<file path="src/rtl/cell_mem_ctrl.sv">
// ---------------------------------------------------------------------------
// cell_mem_ctrl
//
// Request-side controller for the single-port cell RAM (registered read
// address, one-cycle read latency). Accepts read / write / alloc requests
// from the reduction core, drives the RAM pins from registers, waits out the
// RAM read latency and returns exactly one response per accepted request.
// A bump-pointer allocator hands out fresh cell addresses for alloc requests.
//
// Handshake: a request transfers on a rising edge where req_valid and
// req_ready are both high. The requester holds req_op/req_addr/req_data
// stable while req_valid is high and req_ready is low. req_ready is high only
// while the controller is IDLE. Responses are a single-cycle rsp_valid pulse
// with no backpressure; rsp_err qualifies that pulse.
//
// Ports
//   clock, reset_n          clock, asynchronous active-low reset
//   req_valid/ready         request handshake
//   req_op                  00 read, 01 write, 10 alloc, 11 reserved (error)
//   req_addr, req_data      target address (read/write), payload (write/alloc)
//   free_clear              rewinds the free pointer to FREE_BASE (IDLE only)
//   rsp_valid/data/addr/err response pulse and its fields
//   free_ptr, heap_full     allocator pointer and its exhaustion flag
//   mem_data/address/wren   registered RAM drive
//   mem_q                   RAM read data
//   dbg_state               current controller state (0 IDLE, 1 ISSUE, 2 WAIT)
// ---------------------------------------------------------------------------
module cell_mem_ctrl #(
    parameter int DATA_W    = 68,
    parameter int ADDR_W    = 10,
    parameter int FREE_BASE = 0,
    parameter int MEM_TOP   = 1023
) (
    input  logic              clock,
    input  logic              reset_n,
    input  logic              req_valid,
    output logic              req_ready,
    input  logic [1:0]        req_op,
    input  logic [ADDR_W-1:0] req_addr,
    input  logic [DATA_W-1:0] req_data,
    input  logic              free_clear,
    output logic              rsp_valid,
    output logic [DATA_W-1:0] rsp_data,
    output logic [ADDR_W-1:0] rsp_addr,
    output logic              rsp_err,
    output logic [ADDR_W:0]   free_ptr,
    output logic              heap_full,
    output logic [DATA_W-1:0] mem_data,
    output logic [ADDR_W-1:0] mem_address,
    output logic              mem_wren,
    input  logic [DATA_W-1:0] mem_q,
    output logic [1:0]        dbg_state
);

    typedef enum logic [1:0] {
        IDLE  = 2'd0,
        ISSUE = 2'd1,
        WAIT  = 2'd2
    } state_t;

    localparam logic [1:0] OP_READ  = 2'b00;
    localparam logic [1:0] OP_WRITE = 2'b01;
    localparam logic [1:0] OP_ALLOC = 2'b10;
    localparam logic [1:0] OP_RSVD  = 2'b11;

    // Pointer-width copies of the parameters so every compare is unsigned
    // and width-matched; the pointer has one spare bit to express "full".
    localparam logic [ADDR_W:0] TOP_W   = (ADDR_W+1)'(MEM_TOP);
    localparam logic [ADDR_W:0] BASE_W  = (ADDR_W+1)'(FREE_BASE);
    localparam logic [ADDR_W:0] PTR_ONE = (ADDR_W+1)'(1);

    state_t            state;
    logic [1:0]        op_q;
    logic [ADDR_W-1:0] addr_q;
    logic              err_q;

    logic              accept;
    logic              addr_bad;
    logic              req_err;
    logic              req_stores;
    logic [ADDR_W-1:0] tgt_addr;

    assign req_ready = (state == IDLE);
    assign heap_full = (free_ptr > TOP_W);
    assign dbg_state = state;

    always_comb begin
        accept     = req_valid && (state == IDLE);
        addr_bad   = ({1'b0, req_addr} > TOP_W);
        tgt_addr   = (req_op == OP_ALLOC) ? free_ptr[ADDR_W-1:0] : req_addr;
        req_err    = (req_op == OP_RSVD)
                   || (((req_op == OP_READ) || (req_op == OP_WRITE)) && addr_bad)
                   || ((req_op == OP_ALLOC) && heap_full);
        req_stores = !req_err && ((req_op == OP_WRITE) || (req_op == OP_ALLOC));
    end

    always_ff @(posedge clock or negedge reset_n) begin
        if (!reset_n) begin
            state       <= IDLE;
            op_q        <= OP_READ;
            addr_q      <= '0;
            err_q       <= 1'b0;
            free_ptr    <= BASE_W;
            rsp_valid   <= 1'b0;
            rsp_err     <= 1'b0;
            rsp_data    <= '0;
            rsp_addr    <= '0;
            mem_wren    <= 1'b0;
            mem_address <= '0;
            mem_data    <= '0;
        end else begin
            // rsp_valid is a pulse: only the response edge raises it.
            rsp_valid <= 1'b0;
            case (state)
                IDLE: begin
                    if (accept) begin
                        op_q        <= req_op;
                        addr_q      <= tgt_addr;
                        err_q       <= req_err;
                        mem_address <= tgt_addr;
                        mem_data    <= req_data;
                        mem_wren    <= req_stores;
                        if (!req_err && (req_op == OP_ALLOC)) begin
                            free_ptr <= free_ptr + PTR_ONE;
                        end
                        state <= ISSUE;
                    end
                    // Placed after the alloc bump so a coincident clear wins:
                    // the alloc still used the old pointer value above.
                    if (free_clear) begin
                        free_ptr <= BASE_W;
                    end
                end
                ISSUE: begin
                    // The RAM samples wren/address/data on this edge.
                    mem_wren <= 1'b0;
                    if ((op_q == OP_READ) && !err_q) begin
                        state <= WAIT;
                    end else begin
                        state     <= IDLE;
                        rsp_valid <= 1'b1;
                        rsp_addr  <= addr_q;
                        rsp_err   <= err_q;
                        rsp_data  <= '0;
                    end
                end
                WAIT: begin
                    // mem_q now holds the word addressed on the ISSUE edge.
                    state     <= IDLE;
                    rsp_valid <= 1'b1;
                    rsp_addr  <= addr_q;
                    rsp_err   <= 1'b0;
                    rsp_data  <= mem_q;
                end
                default: begin
                    state <= IDLE;
                end
            endcase
        end
    end

endmodule

</file>
<file path="config.mk">
export PLATFORM = ihp-sg13g2
export DESIGN_NAME = cell_mem_ctrl
export DESIGN_NICKNAME = d
export VERILOG_FILES = /design/src/rtl/cell_mem_ctrl.sv
export SDC_FILE = /design/constraint.sdc
export NUM_CORES = 1
export LEC_CHECK = 0
export BUFFER_PORTS_ARGS = -buffer_cell sg13g2_buf_2
export CORE_MARGIN = 20
export CORE_UTILIZATION = 49
export CTS_BUF_LIST = sg13g2_buf_2 sg13g2_buf_4 sg13g2_buf_8
export CTS_CLUSTER_DIAMETER = 150
export CTS_CLUSTER_SIZE = 4
export DETAILED_ROUTE_END_ITERATION = 12
export HOLD_SLACK_MARGIN = 0.02
export PLACE_DENSITY_LB_ADDON = 0.12
export SKIP_CTS_REPAIR_TIMING = 1
export SLEW_MARGIN = 0
export SYNTH_ARGS = -nofsm -noshare
export SYNTH_HDL_FRONTEND = slang
export SYNTH_SLANG_ARGS = --single-unit
</file>
<file path="constraint.sdc">
create_clock -name clock -period 1.5 [get_ports clock]
set_clock_uncertainty 0.15 [all_clocks]
set_input_delay 0.3 -clock clock [delete_from_list [all_inputs] [get_ports clock]]
set_output_delay 0.3 -clock clock [all_outputs]
set_load 0.05 [all_outputs]
</file>
# --- Yosys cells after proc, flatten, opt, wreduce, memory -nomap -nowiden ---
# Cells that the tools add are included.
word_totals:
  out_inout_bits: 174
  mem_bits_rw: 0
  latch_bits: 0
  romBits: 0
  elab_cells: 56
  n_memories: 0
  reg_bits: 175
classes:
  multipliers: 0
  n_shift: 0
  n_eq_ne: 7
  n_mux: 17
  div: 0
  n_addsub: 1
  reduce_logical: 19
  bitwise_logic: 0
  magnitude_cmp: 1
op_table:
  columns: ["op", "n"]
  rows:
  - ["68-bit one-hot mux with 2 select lines", 1]
  - ["68-bit two-way mux", 1]
  - ["11-bit two-way mux", 3]
  - ["10-bit two-way mux", 2]
  - ["10-bit one-hot mux with 2 select lines", 1]
  - ["11-bit by 1-bit adder with 11-bit output (second input constant)", 1]
  - ["11-bit by 10-bit > comparator with 1-bit output (second input constant)", 1]
  - ["2-bit nonzero test", 4]
  - ["2-bit == test (second input constant)", 3]
  - ["1-bit one-hot mux with 2 select lines", 3]
  - ["2-bit AND reduction", 3]
  - ["1-bit logical AND", 5]
  - ["2-bit by 1-bit == test with 1-bit output (second input constant)", 2]
  - ["2-bit zero test", 2]
  - ["2-bit two-way mux", 2]
  - ["2-bit one-hot mux with 2 select lines", 1]
  - ["1-bit two-way mux", 3]
  - ["3-bit AND reduction", 1]
  - ["1-bit zero test", 2]
  - ["1-bit logical OR", 2]
  - ["2-bit by 1-bit != test with 1-bit output (second input constant)", 1]
  - ["2-bit != test (second input constant)", 1]

# --- Depth between registers and ports, before layout ---
# Gate-level depths: netlist (run 1).
logic_depth:
  word_depth: 8
  ltp_mapped: 7

# --- Worst setup path after synthesis (run 1) ---
# OpenSTA, ideal clock, no wires.
synth_timing:
  path_type: "reg2reg"
  startpoint: "reg free_ptr[1]"
  endpoint: "reg free_ptr[10]"
  n_path_buf: 2
  stages_incl_launch_ff: 7
  t_arrival_ns: 1.030
  synth_period_minus_slack_ns: 1.309
  setup_time_ns: 0.129
  setup_slack_ns: 0.191
  t_required_ns: 1.221
  path_cell_list: "dfrbpq_1 buf_8 nand4_1 buf_2 nor3_1 nand4_1 o21ai_1"
synth_via:
  elab_chain_len: 7
synth_lines:
  columns: ["item", "line_no", "source"]
  rows:
  - ["start, declared", "46", "output logic [ADDR_W:0] free_ptr,"]
  - ["start signal, assigned", "124", "free_ptr <= free_ptr + PTR_ONE;"]
  - ["11-bit by 10-bit > comparator with 1-bit output", "84", "assign heap_full = (free_ptr > TOP_W);"]
  - ["1-bit logical AND", "93", "|| ((req_op == OP_ALLOC) && heap_full);"]
  - ["1-bit logical OR", "93", null]
  - ["1-bit zero test", "123", "if (!req_err && (req_op == OP_ALLOC)) begin"]
  - ["1-bit logical AND", "123", null]
  - ["2-bit nonzero test (no source line)", null, null]
  - ["3-bit AND reduction (no source line)", null, null]
# Several ways; a longest one is shown, not always the timed one. The select of a mux whose other input is x is not followed.
# A chain may end at the register's enable or synchronous reset.

# --- Worst setup path in the final report (run 1) ---
layout_timing:
  startpoint: "reg state[1] (netlist: dbg_state[1])"
  endpoint: "reg rsp_data[14]"
layout_via:
  elab_chain_len: 3
layout_lines:
  columns: ["item", "line_no", "source"]
  rows:
  - ["start, declared", "72", "state_t state;"]
  - ["start signal, assigned", "99", "state <= IDLE;"]
  - ["start signal, assigned", "126", "state <= ISSUE;"]
  - ["start signal, assigned", "138", "state <= WAIT;"]
  - ["2-bit by 1-bit == test with 1-bit output / 2-bit == test (equally long branches)", "114", "case (state)"]
  - ["2-bit != test (no source line) / 2-bit nonzero test (equally long branches)", null, null]
  - ["2-bit AND reduction (no source line)", null, null]
  - ["end signal, assigned", "153", "rsp_data <= mem_q;"]
  - ["end, declared", "43", "output logic [DATA_W-1:0] rsp_data,"]
# Several ways; a longest one is shown, not always the timed one.

==> impl_metrics.py, run 1 <==
metrics = {
    "synthesis": {
        "avgSynthCellArea_um2": 23.1,
        "netlist_instances": 548,
        "ys_dominant_reg_cell": "sg13g2_dfrbpq_1",
        "netlist_top_cells_count": "175 x sg13g2_dfrbpq_1, 83 x sg13g2_mux2_1, 79 x sg13g2_inv_1",
        "yosys.area.top_type_share_pct": 67.8,
        "largest_area_contributor_in_the_netlist": "sg13g2_dfrbpq_1",
        "synth_fp_nets": 700,
        "yosysUniqueCellTypes": 30,
        "synth.most_common_cell": "sg13g2_dfrbpq_1",
        "yosys_register_bits": 175,
        "fraction_of_the_yosys_area_taken_by_sequential_cells_pct": 67.8,
        "synth_area_um2": 12600,
        "total_number_of_yosys_warnings": 1,
        "synth_area_leaders": "sg13g2_dfrbpq_1 68%, sg13g2_mux2_1 12%, sg13g2_a22oi_1 6.3%",
    },
    "hold_path": {
        "timing.hold.worst_path_depth": 3,
        "hold_end": "rsp_data[12]",
        "min_delay_worst_type": "input pin to register",
        "worst_hold_startpoint": "mem_q[12]",
    },
    "cts": {
        "cts_tree": "done",
        "root_buffer": "sg13g2_buf_8",
        "cts.path.max_buffers": 3,
        "cts.sink_count": 175,
        "clock_network_latency_to_the_later_pin_of_the_worst_skew_pair_ns": 0.31,
        "cts_inserted_buffers": 49,
        "cts.htree.levels": 5,
        "clkSlewWorstSetupHoldPaths_ns": 0.03,
    },
    "setup_path": {
        "worst-path-max-fanout": 8,
        "r2r_setup_slack_ns": 0.11,
        "nature_of_the_critical_path_endpoint": "register",
        "regToRegStartpoint": "dbg_state[1]",
        "capture_instance_of_the_worst_register_to_register_path": "rsp_data[14]",
        "ff2ff_path_depth": 6,
        "cp.required_ns": 1.53,
        "criticalPathCategory": "register to register",
        "start_kind": "register",
        "cp_data_arrival_time_ns": 1.42,
    },
    "pwr": {
        "clkPwrFrac_pct": 24.3,
        "static-leakage-power_nw": 583,
        "combinationalPowerShare_pct": 24.2,
        "net-switching-power_mw": 4.29,
        "power.switching_fraction_pct": 27.5,
        "cell_internal_pwr_mw": 11.3,
        "p_per_area_nw_per_um2": 862,
        "vdd.ir_drop.worst_mv": 6.47,
        "seq_power_share_pct": 51.4,
        "design_power_total_mw": 15.6,
    },
    "sta": {
        "fanout_violations": 1,
        "worst_slew_pin_slew_ns": 0.301,
        "final_critical_path_setup_slack_ns": 0.114,
        "hold_viol": 0,
        "final.hold.worst_slack_ns": 0.0365,
        "slew_violations": 0,
        "max_freq_mhz": 721,
        "setup_viol": 0,
        "slew_headroom_pct": 88.0,
        "final.period_utilization_pct": 92.4,
        "final_period_minus_worst_setup_slack_ns": 1.39,
    },
    "die": {
        "floorplan.tapcells": 0,
        "floorplan.die.height_um": 201,
        "io_pins": 326,
        "die_width_um": 201,
        "placementRows": 41,
        "start_util_pct": 50.9,
        "die_area_um2": 40300,
        "design.core.area_um2": 24800,
    },
    "routing": {
        "wl_per_cell_um": 32.7,
        "drtAntennaViolNets": 0,
        "remaining_drc_errors": 0,
        "detail_route.wirelength_mm": 34.0,
        "post_drt_via_cell_ratio": 5.71,
        "drt-pass1-iter-count": 4,
        "route.layer.metal2.wl_mm": 17.9,
        "metal3_length_mm": 15.5,
        "metal4RoutedLength_um": 589,
        "route.vias.total": 5936,
        "drt_iter0_markers": 277,
    },
    "cells_and_area": {
        "drive_above_1_share_pct": 38.8,
        "num-nets-final": 1178,
        "n_antenna_cell": 0,
        "synthToLayoutAreaGrowth_pct": 42.7,
        "finalCoreUtilization_pct": 72.7,
        "final_cells": 1039,
    },
    "grt": {
        "grt.overflow.total": 0,
        "grtUsageTotal_pct": 10.4,
        "vias_in_the_first_global_route": 6219,
        "grt_max_degree": 17,
        "antenna_found_initial": 0,
        "grt_first_pass_wirelength_mm": 46.8,
    },
    "run_status": {
        "failed_checks": "max-fanout violations",
        "run_status": "finished with violations",
    },
    "placed_design": {
        "hpwlAfterDp_mm": 26.5,
        "dp_cells": 928,
        "io_buffer_count": 325,
        "place_ws_ns": 0.128,
        "place_congestion": 0.618,
    },
    "job": {
        "maxCapViolations": 0,
    },
}
==> area by class of cell <==
class	count	area, µm²
fillers	1069	6790
inverters	81	455
flip-flops and latches	175	8570
repair buffers	462	4540
clock inverters	15	81.6
multi-input cells	257	3250
clock buffers	49	1160
==> metal layers <==
metal,GRT usage (%),part of all wire [%],vias to the layer above
Metal2,24.8,53,2832
Metal4,0.0778,1.7,0
Metal5,0,0,-
Metal3,17.5,46,87
Metal1,-,-,3017
==> metrics by stage <==
stage / area, µm² / setup TNS [ns]
finish: 18100 / 0
global route: 18100 / -0.00165
CTS: 17300 / 0
detailed placement: 16100 / 0
global placement: 16100 / 0
floorplan: 12700 / 0
==> how the worst max path moves through the flow <==
stage | start | to
floorplan | free_ptr[1] | free_ptr[10]
global placement | dbg_state[1] | rsp_data[16]
detailed placement | dbg_state[0] | mem_data[19]
CTS | dbg_state[1] | rsp_data[30]
global route | dbg_state[1] | rsp_data[14]
finish | dbg_state[1] | rsp_data[14]
==> placed cells by master, fill, tap and decap left out, drive strengths merged <==
| cell | n |
|---|---|
| buf | 464 |
| nor2b | 4 |
| and4 | 2 |
| dfrbpq | 175 |
| mux2 | 83 |
| nor4 | 4 |
| or3 | 1 |
| nand3 | 9 |
| a21o | 4 |
| inv | 96 |
| or2 | 2 |
| nand4 | 7 |
| nor3 | 2 |
| nand2b | 2 |
| nand2 | 17 |
| dlygate4sd3 | 47 |
| and2 | 3 |
| a21oi | 10 |
| a22oi | 73 |
| or4 | 1 |
| o21ai | 24 |
| nor2 | 8 |
| nand3b | 1 |
==> cells by family after synthesis <==
family,Yosys count,synth area share (%)
AND/OR/NAND/NOR,63,4.65
AO/OA/AOI/OAI,111,9.10
flip-flops,175,67.8
multiplexers,83,11.9
buffers and inverters,116,6.56
==> critical path: stages, from the launching register on <==
cell	delay [ns]
sg13g2_dfrbpq_1	0.20
sg13g2_nor2b_1	0.14
sg13g2_buf_1	0.21
sg13g2_buf_1	0.21
sg13g2_buf_1	0.20
sg13g2_a22oi_1	0.11
sg13g2_inv_1	0.04
==> sequential cells by signal, summed over array words and instances (netlist names) <==
| signal | count |
|---|---|
| mem_data | 68 |
| rsp_err | 1 |
| addr_q | 10 |
| mem_wren | 1 |
| rsp_valid | 1 |
| rsp_data | 68 |
| op_q | 2 |
| rsp_addr | 10 |
| err_q | 1 |
| dbg_state | 2 |
| free_ptr | 11 |
==> power by group through the flow <==
stage	sequential (mW)	combinational, mW	clock, mW
final	8.01	3.77	3.79
after global routing	8.09	3.95	4.03
after CTS	8.00	3.69	3.80
after detailed placement	8.04	3.69	0
after global placement	8.02	3.64	0
after floorplan	9.53	0.847	0
(Power assumes the default switching activity.)
==> run 2, diff against run 1 <==
CELL_PAD_IN_SITES_DETAIL_PLACEMENT = 0   (was default)
CELL_PAD_IN_SITES_GLOBAL_PLACEMENT = 1   (was default)
CORE_UTILIZATION = 40   (was 49)
==> run 2 against run 1 <==
The run still ends with max-fanout violations unresolved; flip-flop and latch count stayed put; register-to-register slack better by 0.04 ns; final area is 1.5% higher; critical endpoint is now req_ready.
==> impl_metrics.py, run 2 (synthesis gave the netlist of run 1 again) <==
metrics = {
    "setup_path": {
        "crit_buf_inv": 2,
        "critical_path.cell_chain": "or2_1 -> inv_8 -> buf_2",
        "regToRegStartpoint": "dbg_state[1]",
        "cp_slowest_cell": "sg13g2_dfrbpq_1",
        "cp_data_arrival_time_ns": 0.92,
        "cp_top_family": "flip-flops",
        "start_kind": "register",
        "capture_instance_of_the_worst_register_to_register_path": "mem_data[13]",
        "worst-path-max-fanout": 6,
        "ff2ff_path_depth": 7,
        "nature_of_the_critical_path_endpoint": "output port",
        "cp.required_ns": 1.05,
        "r2r_setup_slack_ns": 0.15,
        "critical-path-max-stage-delay_ns": 0.22,
        "criticalPathCategory": "register to output port",
    },
    "die": {
        "placementRows": 46,
        "die_width_um": 218,
        "start_util_pct": 41.0,
        "io_pins": 326,
        "die_area_um2": 47500,
        "floorplan.die.height_um": 218,
        "design.core.area_um2": 30900,
        "floorplan.tapcells": 0,
    },
    "sta": {
        "final.period_utilization_pct": 91.2,
        "slew_violations": 0,
        "final_critical_path_setup_slack_ns": 0.133,
        "worst_slew_pin_slew_ns": 0.371,
        "final_period_minus_worst_setup_slack_ns": 1.37,
        "tns_ns": 0,
        "slew_headroom_pct": 85.2,
        "max_freq_mhz": 731,
        "rsz0062_at_grt": "false",
        "hold_viol": 0,
        "setup_viol": 0,
        "final.hold.worst_slack_ns": 0.0382,
        "fanout_violations": 1,
    },
    "cells_and_area": {
        "drive_above_1_share_pct": 38.4,
        "layout_common_cells": "338 x sg13g2_buf_2, 175 x sg13g2_dfrbpq_1, 94 x sg13g2_inv_1",
        "num-nets-final": 1195,
        "n_antenna_cell": 0,
        "synthToLayoutAreaGrowth_pct": 44.8,
        "layout_commonest_cell": "sg13g2_buf_2",
        "reg.largest.list": "mem_data x68, rsp_data x68, free_ptr x11",
    },
    "hold_path": {
        "timing.hold.worst_path_depth": 2,
        "min_delay_worst_type": "input pin to register",
        "hold_end": "mem_data[62]",
        "worst_hold_startpoint": "req_data[62]",
    },
    "grt": {
        "grt.overflow.total": 0,
        "antenna_found_initial": 0,
        "grtUsageTotal_pct": 9.03,
        "grt_first_pass_wirelength_mm": 47.7,
        "vias_in_the_first_global_route": 6281,
        "grt_max_degree": 17,
    },
    "run_status": {
        "run_status": "finished with violations",
        "failed_checks": "max-fanout violations",
    },
    "placed_design": {
        "hpwlAfterDp_mm": 27.1,
        "io_buffer_count": 325,
        "place_ws_ns": 0.120,
        "place_congestion": 0.622,
    },
    "cts": {
        "cts_tree": "done",
        "clkSlewWorstSetupHoldPaths_ns": 0.03,
        "clock_network_latency_to_the_later_pin_of_the_worst_skew_pair_ns": 0.30,
        "cts.htree.levels": 5,
        "cts.sink_count": 175,
        "cts.path.max_buffers": 3,
        "cts_inserted_buffers": 49,
        "root_buffer": "sg13g2_buf_8",
    },
    "routing": {
        "drtAntennaViolNets": 0,
        "route.vias.total": 5881,
        "drt-pass1-iter-count": 4,
        "detail_route.wirelength_mm": 33.7,
        "remaining_drc_errors": 0,
        "post_drt_via_cell_ratio": 5.57,
        "wl_per_cell_um": 31.9,
        "drt_iter0_markers": 244,
    },
    "pwr": {
        "p_per_area_nw_per_um2": 848,
        "vdd.ir_drop.worst_mv": 17.9,
        "static-leakage-power_nw": 936,
    },
    "job": {
        "maxCapViolations": 0,
    },
}
## run 2: layer usage
metal   GRT usage [%]  vias to the layer above  wire (µm)
Metal1              -                     3040          -
Metal3           15.6                       66      15900
Metal4         0.0925                        0        447
Metal5              0                        -          0
Metal2           21.0                     2775      17300
## run 2: cell type report
type	instances	area, µm²
fillers	1572	12600
clock buffers	49	1160
multi-input cells	257	3250
flip-flops and latches	175	8570
repair buffers	479	4810
inverters	81	455
clock inverters	15	81.6
## run 2: worst max path at each step
stage          depth (start not counted)           end  slack (ns)    startpoint
6_report                               3     req_ready        0.13  dbg_state[1]
5_1_grt                                7  mem_data[42]        0.06  dbg_state[0]
4_1_cts                                3     req_ready        0.11  dbg_state[0]
3_5_place_dp                           4  rsp_data[61]        0.12       reset_n
3_3_place_gp                           5  free_ptr[10]        0.14     req_valid
2_1_floorplan                          6  free_ptr[10]        0.19   free_ptr[1]
## run 2: where the power goes
group / switching, mW / total [mW] / internal (mW)
Sequential: 0.368 / 7.98 / 7.61
Combinational: 2.51 / 3.78 / 1.27
Clock: 1.36 / 3.78 / 2.42
## run 2: through the flow
| stage | instances | utilization, % | power, mW | area, µm² |
|---|---|---|---|---|
| 2_1_floorplan | 548 | - | 10.4 | 12700 |
| 3_3_place_gp | 930 | 52.1 | 11.7 | 16100 |
| 3_5_place_dp | 931 | 52.1 | 11.7 | 16100 |
| 4_1_cts | 995 | 56.1 | 15.5 | 17300 |
| 5_1_grt | 1056 | 59.3 | 16.1 | 18300 |
| 6_report | 1056 | 59.3 | 15.5 | 18300 |
==> run 3, diff against run 2 <==
PLACE_DENSITY_LB_ADDON = 0.25   (was 0.12)
==> run 3 against run 2 <==
The flow still finishes with violations (max-fanout violations); combinational power hardly changed; power is 0.27% higher; sequential share of layout area is 0.11 points higher; via count hardly changed; utilization is 0.14 points lower; wire length is 0.45% higher; die area stayed put; flip-flop and latch count stayed put; global-route usage is 0.077 points lower; hold slack better by 0.0021 ns; critical path type is now register to register; highest routed layer is now Metal5; non-clock buffer count is 7 lower.
==> impl_metrics.py, run 3 (synthesis gave the netlist of run 1 again) <==
metrics = {
    "cells_and_area": {
        "drive_above_1_share_pct": 38.7,
        "layout_common_cells": "335 x sg13g2_buf_2, 175 x sg13g2_dfrbpq_1, 94 x sg13g2_inv_1",
        "synthToLayoutAreaGrowth_pct": 44.5,
        "reg.largest.list": "mem_data x68, rsp_data x68, free_ptr x11",
        "final_cells": 1049,
        "layout_commonest_cell": "sg13g2_buf_2",
        "finalCoreUtilization_pct": 59.2,
        "num-nets-final": 1188,
        "n_antenna_cell": 0,
        "stdcell_area_um2": 18300,
        "fillerInstances": 1583,
    },
    "setup_path": {
        "regToRegStartpoint": "dbg_state[1]",
        "critical-path-max-stage-delay_ns": 0.22,
        "cp_data_arrival_time_ns": 1.45,
        "nature_of_the_critical_path_endpoint": "register",
        "r2r_setup_slack_ns": 0.09,
        "cp.required_ns": 1.53,
        "cp_slowest_cell": "sg13g2_buf_1",
        "ff2ff_path_depth": 7,
        "criticalPathCategory": "register to register",
        "worst-path-max-fanout": 8,
        "capture_instance_of_the_worst_register_to_register_path": "mem_data[48]",
        "critical_path.cell_chain": "or2_1 -> inv_8 -> nand2_2 -> inv_2 -> buf_4 -> buf_1 -> mux2_1",
        "start_kind": "register",
    },
    "pwr": {
        "p_per_area_nw_per_um2": 853,
        "static-leakage-power_nw": 937,
        "design_power_total_mw": 15.6,
        "vdd.ir_drop.worst_mv": 11.0,
    },
    "grt": {
        "grt_first_pass_wirelength_mm": 47.9,
        "grtUsageTotal_pct": 8.96,
        "antenna_found_initial": 0,
        "grt_max_degree": 17,
        "grt.overflow.total": 0,
        "vias_in_the_first_global_route": 6173,
    },
    "job": {
        "maxCapViolations": 0,
    },
    "cts": {
        "cts_tree": "done",
        "root_buffer": "sg13g2_buf_8",
        "cts_inserted_buffers": 49,
        "clkSlewWorstSetupHoldPaths_ns": 0.03,
        "cts.path.max_buffers": 3,
        "cts.htree.levels": 5,
        "cts.sink_count": 175,
        "clock_network_latency_to_the_later_pin_of_the_worst_skew_pair_ns": 0.30,
    },
    "sta": {
        "final.hold.worst_slack_ns": 0.0403,
        "max_freq_mhz": 707,
        "setup_viol": 0,
        "final_period_minus_worst_setup_slack_ns": 1.41,
        "tns_ns": 0,
        "slew_headroom_pct": 87.1,
        "slew_violations": 0,
        "hold_viol": 0,
        "final_critical_path_setup_slack_ns": 0.0852,
        "worst_slew_pin_slew_ns": 0.323,
        "final.period_utilization_pct": 94.3,
        "fanout_violations": 1,
    },
    "die": {
        "start_util_pct": 41.0,
        "die_width_um": 218,
        "design.core.area_um2": 30900,
        "placementRows": 46,
        "floorplan.die.height_um": 218,
        "io_pins": 326,
        "die_area_um2": 47500,
        "floorplan.tapcells": 0,
    },
    "routing": {
        "drt-pass1-iter-count": 5,
        "drtAntennaViolNets": 0,
        "remaining_drc_errors": 0,
        "post_drt_via_cell_ratio": 5.61,
        "wl_per_cell_um": 32.3,
        "drt_iter0_markers": 260,
        "detail_route.wirelength_mm": 33.9,
        "route.vias.total": 5882,
    },
    "placed_design": {
        "place_ws_ns": 0.0204,
        "place_congestion": 0.622,
        "hpwlAfterDp_mm": 26.9,
        "dp_cells": 930,
        "io_buffer_count": 325,
        "placedInstanceArea_um2": 16100,
    },
    "hold_path": {
        "worst_hold_startpoint": "req_data[3]",
        "hold_end": "mem_data[3]",
        "min_delay_worst_type": "input pin to register",
        "timing.hold.worst_path_depth": 2,
    },
    "run_status": {
        "run_status": "finished with violations",
        "failed_checks": "max-fanout violations",
    },
}
## run 3: cell count changes in the layout (fill, tap and decap cells not counted)
| cell | previous run | this run |
|---|---|---|
| sg13g2_buf_1 | 66 | 65 |
| sg13g2_buf_2 | 338 | 335 |
| sg13g2_buf_4 | 7 | 5 |
| sg13g2_buf_8 | 56 | 61 |
| sg13g2_dlygate4sd3_1 | 61 | 55 |
## run 3: power breakdown
part / internal [mW] / total [mW] / switching (mW)
combinational: 1.28 / 3.81 / 2.53
clock: 2.42 / 3.79 / 1.36
sequential: 7.61 / 7.99 / 0.374
## run 3: worst max path at each step
stage,endpoint,depth (start not counted),slack (ns),startpoint
final,mem_data[48],7,0.09,dbg_state[1]
after global routing,mem_data[48],7,-0.0002,dbg_state[1]
after CTS,mem_data[57],7,0.09,dbg_state[1]
after detailed placement,rsp_data[41],6,0.02,reset_n
after global placement,mem_data[10],7,0.15,dbg_state[1]
after floorplan,free_ptr[10],6,0.19,free_ptr[1]
## run 3: layer usage
metal,part of all wire [%],routed length (µm),global-route usage [%]
Metal2,51,17300,20.8
Metal3,47,16100,15.6
Metal4,1.5,504,0
Metal5,0.0030,1,0
## run 3: cell type report
class | count | area, µm² | area share [%]
Inverter | 81 | 455 | 2.49
Multi-Input combinational cell | 257 | 3250 | 17.8
Timing Repair Buffer | 472 | 4760 | 26.1
Clock buffer | 49 | 1160 | 6.32
Sequential cell | 175 | 8570 | 46.9
Clock inverter | 15 | 81.6 | 0.447
## run 3: worst max-delay path, delay by kind of cell, from the launching register on
kind / cells / cell delay [ns]
buffers and inverters: 4 / 0.46
and+or+nand+nor: 2 / 0.26
muxes: 1 / 0.22
DFF: 1 / 0.21
